## src/rtl/coo_aggregate_if.sv

```systemverilog
// coo_aggregate_if
//   Bundles the control and stream signals of the COO aggregation stage.
//   Parameters mirror coo_aggregate and must be overridden identically.
//   Signals:
//     start                          begin aggregation pass
//     in_valid/in_ready              input entry handshake
//     in_row, in_data, in_last       entry payload (lane 0 in LSBs)
//     out_valid/out_ready            aggregated row handshake
//     out_row, out_data, out_last    aggregated row payload (lane 0 in LSBs)
//     done                           pass complete
//   Modports: slave = aggregation stage, master = upstream/downstream driver.
interface coo_aggregate_if #(
    parameter int FM_WM_COLS   = 3,
    parameter int WEIGHT_WIDTH = 16,
    parameter int NUM_OF_NODES = 6,
    parameter int ROW_BW       = $clog2(NUM_OF_NODES),
    parameter int ACC_WIDTH    = WEIGHT_WIDTH + 4
) ();
    logic                               start;
    logic                               in_valid;
    logic                               in_ready;
    logic [ROW_BW-1:0]                  in_row;
    logic [FM_WM_COLS*WEIGHT_WIDTH-1:0] in_data;
    logic                               in_last;
    logic                               out_valid;
    logic                               out_ready;
    logic [ROW_BW-1:0]                  out_row;
    logic [FM_WM_COLS*ACC_WIDTH-1:0]    out_data;
    logic                               out_last;
    logic                               done;

    modport slave (
        input  start, in_valid, in_row, in_data, in_last, out_ready,
        output in_ready, out_valid, out_row, out_data, out_last, done
    );

    modport master (
        output start, in_valid, in_row, in_data, in_last, out_ready,
        input  in_ready, out_valid, out_row, out_data, out_last, done
    );
endinterface

```

## src/rtl/coo_aggregate.sv

```systemverilog
// coo_aggregate
//   Sums consecutive FM x WM rows that share a destination node row and
//   emits one aggregated row per run, flagging the final one and raising
//   done after its handshake.
//   Ports:
//     clk    clock
//     reset  synchronous, active-high reset
//     bus    coo_aggregate_if.slave (start, input stream, output stream, done)
//   Build option:
//     COO_AGG_SAT_EN  defined   -> per-lane adds saturate to ACC_WIDTH range
//                     undefined -> per-lane adds wrap modulo 2^ACC_WIDTH
module coo_aggregate #(
    parameter int FM_WM_COLS   = 3,
    parameter int WEIGHT_WIDTH = 16,
    parameter int NUM_OF_NODES = 6,
    parameter int ROW_BW       = $clog2(NUM_OF_NODES),
    parameter int ACC_WIDTH    = WEIGHT_WIDTH + 4
) (
    input  logic            clk,
    input  logic            reset,
    coo_aggregate_if.slave  bus
);

    localparam int DW = FM_WM_COLS * ACC_WIDTH;

    typedef enum logic [2:0] {IDLE, ACCUM, EMIT, FLUSH_EMIT, DONE} state_t;

    state_t            state_q, state_d;
    logic [DW-1:0]     acc_q, acc_d;
    logic [DW-1:0]     out_reg_q, out_reg_d;
    logic [ROW_BW-1:0] cur_row_q, cur_row_d;
    logic [ROW_BW-1:0] out_row_q, out_row_d;
    logic              have_row_q, have_row_d;
    logic              last_pend_q, last_pend_d;

    logic [DW-1:0]     row_sum;
    logic [DW-1:0]     row_first;
    logic              same_row;

    function automatic logic [ACC_WIDTH-1:0] lane_add(
        input logic [ACC_WIDTH-1:0]    a,
        input logic [WEIGHT_WIDTH-1:0] b
    );
        logic [ACC_WIDTH-1:0] ext;
`ifdef COO_AGG_SAT_EN
        logic [ACC_WIDTH-1:0] s;
`endif
        ext = {{(ACC_WIDTH-WEIGHT_WIDTH){b[WEIGHT_WIDTH-1]}}, b};
`ifdef COO_AGG_SAT_EN
        s = a + ext;
        // Overflow only when both operands share a sign the sum lacks.
        if ((a[ACC_WIDTH-1] == ext[ACC_WIDTH-1]) && (s[ACC_WIDTH-1] != a[ACC_WIDTH-1]))
            return a[ACC_WIDTH-1] ? {1'b1, {(ACC_WIDTH-1){1'b0}}}
                                  : {1'b0, {(ACC_WIDTH-1){1'b1}}};
        return s;
`else
        return a + ext;
`endif
    endfunction

    function automatic logic [DW-1:0] add_row(
        input logic [DW-1:0]                      base,
        input logic [FM_WM_COLS*WEIGHT_WIDTH-1:0] data
    );
        logic [DW-1:0] res;
        res = '0;
        for (int unsigned i = 0; i < FM_WM_COLS; i++)
            res[i*ACC_WIDTH +: ACC_WIDTH] = lane_add(base[i*ACC_WIDTH +: ACC_WIDTH],
                                                     data[i*WEIGHT_WIDTH +: WEIGHT_WIDTH]);
        return res;
    endfunction

    always_comb begin
        row_first = add_row('0, bus.in_data);
        row_sum   = have_row_q ? add_row(acc_q, bus.in_data) : row_first;
        same_row  = !have_row_q || (bus.in_row == cur_row_q);

        state_d     = state_q;
        acc_d       = acc_q;
        out_reg_d   = out_reg_q;
        cur_row_d   = cur_row_q;
        out_row_d   = out_row_q;
        have_row_d  = have_row_q;
        last_pend_d = last_pend_q;

        case (state_q)
            IDLE, DONE: begin
                if (bus.start) begin
                    acc_d       = '0;
                    have_row_d  = 1'b0;
                    last_pend_d = 1'b0;
                    state_d     = ACCUM;
                end
            end
            ACCUM: begin
                if (bus.in_valid) begin
                    if (same_row) begin
                        if (!bus.in_last) begin
                            acc_d      = row_sum;
                            cur_row_d  = bus.in_row;
                            have_row_d = 1'b1;
                        end else begin
                            out_reg_d = row_sum;
                            out_row_d = bus.in_row;
                            state_d   = FLUSH_EMIT;
                        end
                    end else begin
                        // Finished run goes out; the new entry seeds the
                        // accumulator. A last entry here is flushed after.
                        out_reg_d   = acc_q;
                        out_row_d   = cur_row_q;
                        acc_d       = row_first;
                        cur_row_d   = bus.in_row;
                        last_pend_d = bus.in_last;
                        state_d     = EMIT;
                    end
                end
            end
            EMIT: begin
                if (bus.out_ready) begin
                    if (last_pend_q) begin
                        out_reg_d   = acc_q;
                        out_row_d   = cur_row_q;
                        last_pend_d = 1'b0;
                        state_d     = FLUSH_EMIT;
                    end else begin
                        state_d = ACCUM;
                    end
                end
            end
            FLUSH_EMIT: begin
                if (bus.out_ready)
                    state_d = DONE;
            end
            default: state_d = IDLE;
        endcase
    end

    always_ff @(posedge clk) begin
        if (reset) begin
            state_q     <= IDLE;
            acc_q       <= '0;
            out_reg_q   <= '0;
            cur_row_q   <= '0;
            out_row_q   <= '0;
            have_row_q  <= 1'b0;
            last_pend_q <= 1'b0;
        end else begin
            state_q     <= state_d;
            acc_q       <= acc_d;
            out_reg_q   <= out_reg_d;
            cur_row_q   <= cur_row_d;
            out_row_q   <= out_row_d;
            have_row_q  <= have_row_d;
            last_pend_q <= last_pend_d;
        end
    end

    // Outputs are pure decodes of registered state and payload.
    assign bus.in_ready  = (state_q == ACCUM);
    assign bus.out_valid = (state_q == EMIT) || (state_q == FLUSH_EMIT);
    assign bus.out_last  = (state_q == FLUSH_EMIT);
    assign bus.done      = (state_q == DONE);
    assign bus.out_row   = out_row_q;
    assign bus.out_data  = out_reg_q;

endmodule

```

## src/flat_wrapper.sv

```systemverilog
// flat-port wrapper written by rule: the top's interface ports become plain ports
module coo_aggregate_flat 
#(
    parameter int FM_WM_COLS   = 3,
    parameter int WEIGHT_WIDTH = 16,
    parameter int NUM_OF_NODES = 6,
    parameter int ROW_BW       = $clog2(NUM_OF_NODES),
    parameter int ACC_WIDTH    = WEIGHT_WIDTH + 4
)
  (clk, reset, bus_start, bus_in_valid, bus_in_row, bus_in_data, bus_in_last, bus_out_ready, bus_in_ready, bus_out_valid, bus_out_row, bus_out_data, bus_out_last, bus_done);
  coo_aggregate_if #(.FM_WM_COLS(FM_WM_COLS), .WEIGHT_WIDTH(WEIGHT_WIDTH), .NUM_OF_NODES(NUM_OF_NODES), .ROW_BW(ROW_BW), .ACC_WIDTH(ACC_WIDTH)) bus_i ();
  input  logic clk;
  input  logic reset;
  input wire logic [$bits(bus_i.start)-1:0] bus_start;
  input wire logic [$bits(bus_i.in_valid)-1:0] bus_in_valid;
  input wire logic [$bits(bus_i.in_row)-1:0] bus_in_row;
  input wire logic [$bits(bus_i.in_data)-1:0] bus_in_data;
  input wire logic [$bits(bus_i.in_last)-1:0] bus_in_last;
  input wire logic [$bits(bus_i.out_ready)-1:0] bus_out_ready;
  output wire logic [$bits(bus_i.in_ready)-1:0] bus_in_ready;
  output wire logic [$bits(bus_i.out_valid)-1:0] bus_out_valid;
  output wire logic [$bits(bus_i.out_row)-1:0] bus_out_row;
  output wire logic [$bits(bus_i.out_data)-1:0] bus_out_data;
  output wire logic [$bits(bus_i.out_last)-1:0] bus_out_last;
  output wire logic [$bits(bus_i.done)-1:0] bus_done;
  assign bus_i.start = bus_start;
  assign bus_i.in_valid = bus_in_valid;
  assign bus_i.in_row = bus_in_row;
  assign bus_i.in_data = bus_in_data;
  assign bus_i.in_last = bus_in_last;
  assign bus_i.out_ready = bus_out_ready;
  assign bus_in_ready = bus_i.in_ready;
  assign bus_out_valid = bus_i.out_valid;
  assign bus_out_row = bus_i.out_row;
  assign bus_out_data = bus_i.out_data;
  assign bus_out_last = bus_i.out_last;
  assign bus_done = bus_i.done;
  coo_aggregate #(.FM_WM_COLS(FM_WM_COLS), .WEIGHT_WIDTH(WEIGHT_WIDTH), .NUM_OF_NODES(NUM_OF_NODES), .ROW_BW(ROW_BW), .ACC_WIDTH(ACC_WIDTH)) u_core (.clk(clk), .reset(reset), .bus(bus_i));
endmodule
```

## config.mk

```make
export PLATFORM = asap7
export DESIGN_NAME = coo_aggregate_flat
export DESIGN_NICKNAME = d
export VERILOG_FILES = /design/src/rtl/coo_aggregate_if.sv /design/src/rtl/coo_aggregate.sv /design/src/flat_wrapper.sv
export SDC_FILE = /design/constraint.sdc
export NUM_CORES = 1
export LEC_CHECK = 0
export BUFFER_PORTS_ARGS = -buffer_cell BUFx2_ASAP7_75t_R
export CAP_MARGIN = 20
export CORE_ASPECT_RATIO = 1.5
export CORE_MARGIN = 2
export CORE_UTILIZATION = 62
export CORNER = TC
export CTS_BUF_LIST = BUFx4_ASAP7_75t_R BUFx8_ASAP7_75t_R
export CTS_CLUSTER_SIZE = 12
export DETAILED_ROUTE_END_ITERATION = 12
export PLACE_DENSITY = 0.84
export RECOVER_POWER = 100
export SLEW_MARGIN = 20
export SYNTH_ARGS = -nofsm -noshare
export SYNTH_HDL_FRONTEND = slang
export SYNTH_SLANG_ARGS = --single-unit
```

## constraint.sdc

```tcl
# times in ps, capacitances in fF
create_clock -name clk -period 575 [get_ports clk]
set_input_delay 115 -clock clk [delete_from_list [all_inputs] [get_ports clk]]
set_output_delay 115 -clock clk [all_outputs]
set_load 2 [all_outputs]
```

==> impl_metrics.tcl, run 1 <==
set metrics [dict create \
    total_power_uw 1282 \
    core_area_um2 281.5 \
    clk_latency_ps 83 \
    htree_num_levels 4 \
    intPower_uw 763.9 \
    setup_violations 0 \
    worstPathArrival_ps 570 \
    cp_slowest_cell "DFFHQNx1" \
    synth_seq_cells 131 \
    grt_pass1_wl_um 6654 \
    synth-simple-area-share_pct 25.04 \
    post_cts_resized 0 \
    synthXorXnorAreaFrac_pct 9.638 \
    grt_overflow 0 \
    track_usage_pct 11.44 \
    row_count 76 \
    cp-start-kind "flop" \
    cp_cell_sequence "INVx1, OR3x1, INVx1, BUFx2, NAND2x1, BUFx2, OAI21x1, BUFx2, AND2x2, AO32x1" \
    worstSetupEndpointType "flop" \
    dieArea_um2 439.7 \
    vias 14440 \
    worstPathRequired_ps 642 \
    drtIter0Drc 403 \
    drive_above_1_share_pct 37.45 \
    die_width_um 17.80 \
    grt_pass1_vias 12989 \
    final_area_um2 188.7 \
    ys_top_cells_by_area "DFFHQNx1 22%, XNOR2x2 8.4%, AO21x1 7.9%" \
    power_density_mw_per_mm2 6793 \
    async_flop_share_pct 0 \
    outcome "finished, final reports clean" \
    fin_crit_sh_pct 87.43 \
    place_area_um2 184.7 \
    clock-root-buffer "BUFx4" \
    regArea_um2 38.21 \
    drc 0 \
    dp_hpwl_um 3036 \
    hold_class "reg2reg" \
    gp_congestion 0.5961 \
    seq_area_frac_synth_pct 21.56 \
    synthTopCellsByCount "180 x INVx1, 160 x AO21x1, 131 x DFFHQNx1, 129 x NAND2x1, 115 x AND2x2" \
    period_needed_ps 502.7 \
    fmax_mhz 1989 \
    synth_top_cell_area_share_pct 21.56 \
    power_frac_comb_pct 50.5 \
    finalSetupTns_ps 0 \
    yosysWarnings 1 \
    synth_compound_area_share_pct 32.47 \
    drv_cap 0 \
    synth_comb_area_leader "compound AO/OA/AOI/OAI gates" \
    cp_max_fo 30 \
    worst_slew_margin_rel_pct 36.76 \
    clkTransAtPathRegs_ps 18 \
    avgRoutedWirePerCell_um 2.411 \
    die_h_um 24.70 \
    swShare_pct 40.40 \
    nFillCells 1571 \
    sequentialPowerShare_pct 30.8 \
    initial_core_util_pct 62.94 \
    crit_type "reg2reg" \
    area_delta_synth_final_pct 6.543 \
    cpMostUsedCell "BUFx2" \
    cts_tree "built" \
    drt-vias-per-instance 8.195 \
    ys_types 44 \
    ant_nets 0 \
    synthFlopType "DFFHQNx1" \
    hold_violations 0 \
    power.switching_uw 517.9 \
    worst_pin_slew_ps 202.4 \
    cts_sinks 131 \
    yosysMostFrequentCell "INVx1" \
    synth_top_cell_by_area "DFFHQNx1" \
    io_pins 124 \
    syn-num-nets 1601 \
    clock_skew_ps 6.022 \
    synth.avg_cell_area_um2 0.1150 \
    cts.path.max_buffers 2 \
    drt_wl_total_um 4248 \
    maxSlewViolCount 0 \
    cts_hold_buffers 0 \
    max_stage_delay_ps 78 \
    cts_setup_buffers 0 \
    rsz0062_at_grt "no" \
    netlist_area_um2 177.1 \
    cts_buffers 17 \
    leakage_uw 0.1722 \
    synth_fa_ha_area_share_pct 2.123 \
    portBuffers 123 \
    syn_inst 1541 \
    max-vdd-ir-drop_mv 2.668 \
    p_clk_share_pct 18.7 \
    n_antenna_cell 0 \
    grt_max_degree 54 \
    dr.pass1.iters 4 \
    multi_input_area_um2 122.7 \
    layout.nets 1657 \
]
[flip-flops by register name, summed over array words and instances (netlist names)]
| signal | count |
|---|---|
| u_core.acc_q | 60 |
| u_core.bus.out_data | 60 |
| u_core.bus.out_row | 3 |
| u_core.cur_row_q | 3 |
| u_core.state_q | 3 |
| u_core.have_row_q | 1 |
| u_core.last_pend_q | 1 |
[final timing paths]
path	start	to	slack, ps	depth (start not counted)
worst max-delay path	u_core.state_q[2]	u_core.bus.out_data[18]	72	10
worst min-delay path	u_core.bus.out_row[1]	u_core.bus.out_row[1]	59	1
worst max register to register	u_core.state_q[2]	u_core.bus.out_data[18]	72	10
worst min register to register	u_core.bus.out_row[1]	u_core.bus.out_row[1]	59	1
[kinds of logic after synthesis]
group / count (synthesis)
adder cells (fa/ha/maj): 27
buffers and inverters: 291
XOR/XNOR: 106
AO/OA/AOI/OAI: 500
AND/OR/NAND/NOR: 486
flip-flops: 131
[worst max-delay path, delay by kind of cell, from the launching register on]
kind,cells,cell delay (ps)
AO/OA/AOI/OAI,2,58
flip-flops,1,78
buffers and inverters,5,221
AND/OR/NAND/NOR,3,121
[layout make-up]
type,count,area share (%)
clock buffers,20,1.815
clock inverters,12,0.5176
inverters,182,4.249
multi-input cells,1119,65.02
flip-flops and latches,131,20.25
well taps,152,2.348
repair buffers,146,5.801
[power groups by stage]
stage / logic (uW) / registers (uW) / clock network, uW
floorplan: 562 / 390 / 0
global placement: 639 / 404 / 0
detailed placement: 645 / 404 / 0
CTS: 648 / 395 / 240
global route: 675 / 398 / 249
finish: 648 / 395 / 239
[through the flow]
stage,hold slack (ps),std cells,setup WS [ps],util [%]
final,58.55,1762,72.28,67.06
after global routing,60.41,1762,63.54,67.06
after CTS,58.90,1762,123.0,67.20
after detailed placement,57.96,1730,66.49,65.63
after global placement,58.59,1730,70.60,65.63
after floorplan,56.38,1541,114.0,-
[per-layer routing]
| layer | track usage, % | vias to the layer above | wire length [um] | part of all wire (%) |
|---|---|---|---|---|
| M1 | - | 5480 | - | - |
| M7 | 0 | - | 0 | 0 |
| M6 | 0 | 0 | 0 | 0 |
| M5 | 3.444 | 0 | 152 | 3.6 |
| M3 | 24.86 | 1055 | 2177 | 51 |
| M4 | 3.864 | 138 | 550 | 13 |
| M2 | 23.13 | 7767 | 1366 | 32 |
[placed cells by master (no fill, tap or decap), drive strengths merged, types with 28 or more instances in the layout]
cell type  count
AND2         115
AND3          87
AO21         162
AOI21         32
AOI211        36
BUF          166
DFFHQN       131
INV          194
NAND2        129
NOR2          28
OA21          54
OA211         89
OAI21         42
OR3           51
XNOR2         98
Note: power is estimated with default switching activity, not from simulation.
==> inputs of run 2 (changes only) <==
==> constraint.sdc (replaced) <==
# times in ps, capacitances in fF
create_clock -name clk -period 553 [get_ports clk]
set_input_delay 110.6 -clock clk [delete_from_list [all_inputs] [get_ports clk]]
set_output_delay 110.6 -clock clk [all_outputs]
set_load 2 [all_outputs]
==> impl_metrics.tcl, run 2 (synthesized netlist as in run 1, its figures left out) <==
set metrics [dict create \
    cp-start-kind "flop" \
    cp-startpoint "u_core.state_q[2]" \
    track_usage_pct 11.36 \
    cp_max_fo 27 \
    htree_num_levels 4 \
    post_cts_resized 0 \
    clock-root-buffer "BUFx4" \
    n_antenna_cell 0 \
    clk_latency_ps 85 \
    worstPathArrival_ps 560 \
    power.switching_uw 531.2 \
    die_h_um 24.70 \
    period_needed_ps 490.7 \
    pre_cts_ws_ps 50.36 \
    utilization_pct 67.19 \
    power_frac_comb_pct 50.5 \
    ant_nets 0 \
    dr.pass1.iters 4 \
    dp_hpwl_um 3020 \
    max_stage_delay_ps 78 \
    grt_pass1_vias 13193 \
    power_density_mw_per_mm2 7077 \
    row_count 76 \
    cp_cell_sequence "INVx1, OR3x1, INVx1, NAND2x1, AOI21x1, AO21x1, BUFx2, AND3x1, AO21x1, OA31x2" \
    layout_common_cells "178 x INVx1, 159 x AO21x1, 130 x DFFHQNx1" \
    drive_above_1_share_pct 37.49 \
    avgRoutedWirePerCell_um 2.395 \
    drv_cap 0 \
    cp_top_family "compound AO/OA/AOI/OAI gates" \
    place_area_um2 184.8 \
    cts_setup_buffers 0 \
    rsz0062_at_grt "no" \
    max-vdd-ir-drop_mv 2.420 \
    drt-vias-per-instance 8.238 \
    mostFrequentLayoutCell "INVx1" \
    r2r_start "u_core.state_q[2]" \
    cp_slowest_cell "DFFHQNx1" \
    cts_tree "built" \
    regArea_um2 38.21 \
    clkTransAtPathRegs_ps 17 \
    multi_input_area_um2 122.7 \
    drt_wl_total_um 4223 \
    die_width_um 17.80 \
    cts_hold_buffers 0 \
    portBuffers 123 \
    grt_pass1_wl_um 6617 \
    nFillCells 1606 \
    grt_overflow 0 \
    min_from "u_core.bus.out_row[1]" \
    fin_crit_sh_pct 88.74 \
    hold_class "reg2reg" \
    cts_sinks 131 \
    io_pins 124 \
    crit_type "reg2reg" \
    maxSlewViolCount 0 \
    gp_congestion 0.5919 \
    cts_buffers 17 \
    finalSetupTns_ps 0 \
    swShare_pct 39.69 \
    core_area_um2 281.5 \
    drc 0 \
    dieArea_um2 439.7 \
    p_clk_share_pct 19.0 \
    worstSetupEndpointType "flop" \
    crit_buf_inv 3 \
    layout.nets 1659 \
    final_area_um2 189.1 \
    sequentialPowerShare_pct 30.5 \
    clock_skew_ps 6.597 \
    intPower_uw 806.9 \
    cts.path.max_buffers 2 \
    drtIter0Drc 391 \
    fmax_mhz 2038 \
    vias 14523 \
    fin_ws_ps 62.28 \
    area_delta_synth_final_pct 6.757 \
    worstPathRequired_ps 622 \
    worst_pin_slew_ps 192.5 \
    setup_violations 0 \
    worst_slew_margin_rel_pct 39.85 \
    outcome "finished, final reports clean" \
    hold_violations 0 \
    leakage_uw 0.1732 \
    grt_max_degree 52 \
    initial_core_util_pct 62.94 \
]
## run 2: cell type report
type                    instances  share of cell area (%)
repair buffers                148                   5.944
clock inverters                 8                  0.3238
inverters                     182                   4.240
multi-input cells            1119                   64.89
flip-flops and latches        131                   20.21
well taps                     152                   2.344
clock buffers                  23                   2.051
## run 2: per-layer routing
metal / vias up / wire length, um / GRT usage, % / share of wire (%)
M1: 5482 / - / - / -
M2: 7861 / 1378 / 23.26 / 33
M3: 1047 / 2150 / 24.05 / 51
M4: 131 / 531 / 4.145 / 13
M5: 2 / 163 / 3.615 / 3.9
M6: 0 / 0 / 0 / 0
M7: - / 0 / 0 / 0
## run 2: stage by stage
stage                     hold WS [ps]  cells  total power, uW
after floorplan                  56.38   1541            990.3
after global placement           58.62   1732             1083
after detailed placement         57.87   1732             1090
after CTS                        58.60   1763             1337
after global routing             56.32   1763             1380
final                            58.44   1763             1338
## run 2: power groups by stage
stage          sequential (uW)  combinational [uW]  clock, uW
3_3_place_gp               417                 666          0
2_1_floorplan              406                 585          0
6_report                   409                 676        254
4_1_cts                    408                 676        253
5_1_grt                    411                 705        263
3_5_place_dp               418                 672          0
## run 2: path summary, 6_finish.rpt
kind	slack, ps	end	depth (start not counted)
max	62	u_core.acc_q[12]	10
min	58	u_core.bus.out_row[1]	1
min reg2reg	58	u_core.bus.out_row[1]	1
max reg2reg	62	u_core.acc_q[12]	10
## run 2: worst reg2reg max path, stage by stage, from the launching register on
cell      delay, ps
DFFHQNx1         78
INVx1            35
OR3x1            46
INVx1            19
NAND2x1          15
AOI21x1          38
AO21x1           73
BUFx2            76
AND3x1           52
AO21x1           19
OA31x2           27
==> inputs of run 3 (changes only) <==
--- a/config.mk
+++ b/config.mk
@@ -7,14 +7,16 @@
 export LEC_CHECK = 0
 export BUFFER_PORTS_ARGS = -buffer_cell BUFx2_ASAP7_75t_R
 export CAP_MARGIN = 20
+export CELL_PAD_IN_SITES_DETAIL_PLACEMENT = 1
+export CELL_PAD_IN_SITES_GLOBAL_PLACEMENT = 1
 export CORE_ASPECT_RATIO = 1.5
 export CORE_MARGIN = 2
-export CORE_UTILIZATION = 62
+export CORE_UTILIZATION = 48
 export CORNER = TC
 export CTS_BUF_LIST = BUFx4_ASAP7_75t_R BUFx8_ASAP7_75t_R
 export CTS_CLUSTER_SIZE = 12
 export DETAILED_ROUTE_END_ITERATION = 12
-export PLACE_DENSITY = 0.84
+export PLACE_DENSITY_LB_ADDON = 0.1
 export RECOVER_POWER = 100
 export SLEW_MARGIN = 20
 export SYNTH_ARGS = -nofsm -noshare
==> impl_metrics.tcl, run 3 (synthesized netlist as in run 1, its figures left out) <==
set metrics [dict create \
    mostFrequentLayoutCell "INVx1" \
    core_area_um2 362.4 \
    fmax_mhz 2093 \
    clock-root-buffer "BUFx8" \
    period_needed_ps 477.7 \
    reg2reg_depth 10 \
    gp_congestion 0.5670 \
    worstPathArrival_ps 531 \
    cp_top_family "buffers and inverters" \
    dp_hpwl_um 3449 \
    cp-start-kind "flop" \
    hold_class "reg2reg" \
    cts.path.max_buffers 2 \
    drt-vias-per-instance 8.035 \
    clkTransAtPathRegs_ps 18 \
    dp_cells 1751 \
    crit_buf_inv 5 \
    worstHoldPathCells 1 \
    avgRoutedWirePerCell_um 2.679 \
    hold_violations 0 \
    vias 14319 \
    dr.pass1.iters 5 \
    cpMostUsedCell "BUFx2" \
    drive_above_1_share_pct 37.52 \
    ant_nets 0 \
    fin_crit_sh_pct 86.39 \
    layout.nets 1658 \
    timing.hold.ws_ps 58.87 \
    row_count 86 \
    initial_core_util_pct 48.89 \
    max-vdd-ir-drop_mv 2.443 \
    maxSlewViolCount 0 \
    grt_pass1_wl_um 7281 \
    grt_overflow 0 \
    die_h_um 27.53 \
    worst_pin_slew_ps 199.6 \
    worst-r2r-setup-slack_ps 75 \
    utilization_pct 52.31 \
    portBuffers 123 \
    wl_m2_um 1789 \
    worstSetupEndpointType "flop" \
    wl_m4_um 415 \
    cts_setup_buffers 0 \
    r2r_start "u_core.state_q[1]" \
    dieArea_um2 541.9 \
    post_cts_resized 0 \
    track_usage_pct 10.39 \
    outcome "finished, final reports clean" \
    worstPathRequired_ps 606 \
    htree_num_levels 4 \
    cts_tree "built" \
    io_pins 124 \
    wl_m3_um 2474 \
    finalSetupTns_ps 0 \
    leakage_uw 0.1728 \
    cp_cell_sequence "INVx1, OR3x1, INVx1, BUFx2, NAND2x1, BUFx2, OAI21x1, BUFx2, AND2x2, AO32x1" \
    clock_skew_ps 5.927 \
    cp_max_fo 20 \
    area_delta_synth_final_pct 7.004 \
    die_width_um 19.69 \
    final_cells 1782 \
    cts_buffers 17 \
    drv_cap 0 \
    cts_hold_buffers 0 \
    crit_type "reg2reg" \
    worst_slew_margin_rel_pct 37.62 \
    n_antenna_cell 0 \
    power_density_mw_per_mm2 7086 \
    drt_wl_total_um 4774 \
    drc 0 \
    min_from "u_core.bus.out_data[42]" \
    grt_pass1_vias 13576 \
    cp_slowest_cell "DFFHQNx1" \
    rsz0062_at_grt "no" \
    cts_sinks 131 \
    max_stage_delay_ps 73 \
    r2r_end "u_core.bus.out_data[13]" \
    layout_common_cells "178 x INVx1, 158 x AO21x1, 130 x BUFx2, 130 x DFFHQNx1, 129 x NAND2x1" \
    drtIter0Drc 307 \
    total_power_uw 1343 \
    setup_violations 0 \
    grt_max_degree 52 \
    clk_latency_ps 67 \
    whs_endpoint "u_core.bus.out_data[42]" \
]
-- run 3: cell types whose count changed in the layout (fill, tap and decap cells not counted) --
cell	previous run	this run
BUFx2	129	130
BUFx8	21	18
AO21x2	3	4
BUFx4	2	4
INVx4	2	3
AO21x1	159	158
BUFx3	16	11
BUFx6f	3	6
-- run 3: worst max-delay path by stage --
stage	slack [ps]	endpoint	from	cells after the start
after global routing	62	u_core.bus.out_data[19]	u_core.state_q[2]	10
after detailed placement	47	u_core.bus.out_data[10]	bus_in_data[0]	12
after floorplan	96	u_core.acc_q[58]	bus_in_data[32]	11
final	75	u_core.bus.out_data[13]	u_core.state_q[1]	10
after global placement	54	u_core.bus.out_data[10]	bus_in_data[0]	12
after CTS	94	u_core.bus.out_data[10]	u_core.acc_q[0]	12
-- run 3: routing by layer --
metal | up-vias | global-route usage [%] | share of wire [%]
M4 | 74 | 2.712 | 8.7
M7 | - | 0 | 0
M2 | 8081 | 22.44 | 37
M1 | 5482 | - | -
M5 | 0 | 2.051 | 2.0
M3 | 682 | 22.66 | 52
M6 | 0 | 0 | 0
-- run 3: power breakdown --
group          internal [uW]  leakage [uW]  switching [uW]
sequential               363        0.0291            47.8
clock                    129       0.00554             119
combinational            307         0.138             377
total                    799         0.173             544
-- run 3: final cells by class --
class / count / area, um^2
fillers: 2663 / 172.8
multi-input cells: 1119 / 122.7
flip-flops and latches: 131 / 38.21
repair buffers: 147 / 11.31
inverters: 182 / 8.019
well taps: 172 / 5.016
clock buffers: 22 / 3.558
clock inverters: 9 / 0.6998
-- run 3: per-stage QoR --
stage	worst slack (ps)	instance area, um^2
2_1_floorplan	96.36	177.1
3_3_place_gp	54.14	185.5
3_5_place_dp	47.30	185.5
4_1_cts	94.20	189.8
5_1_grt	62.16	189.6
6_report	75.26	189.6
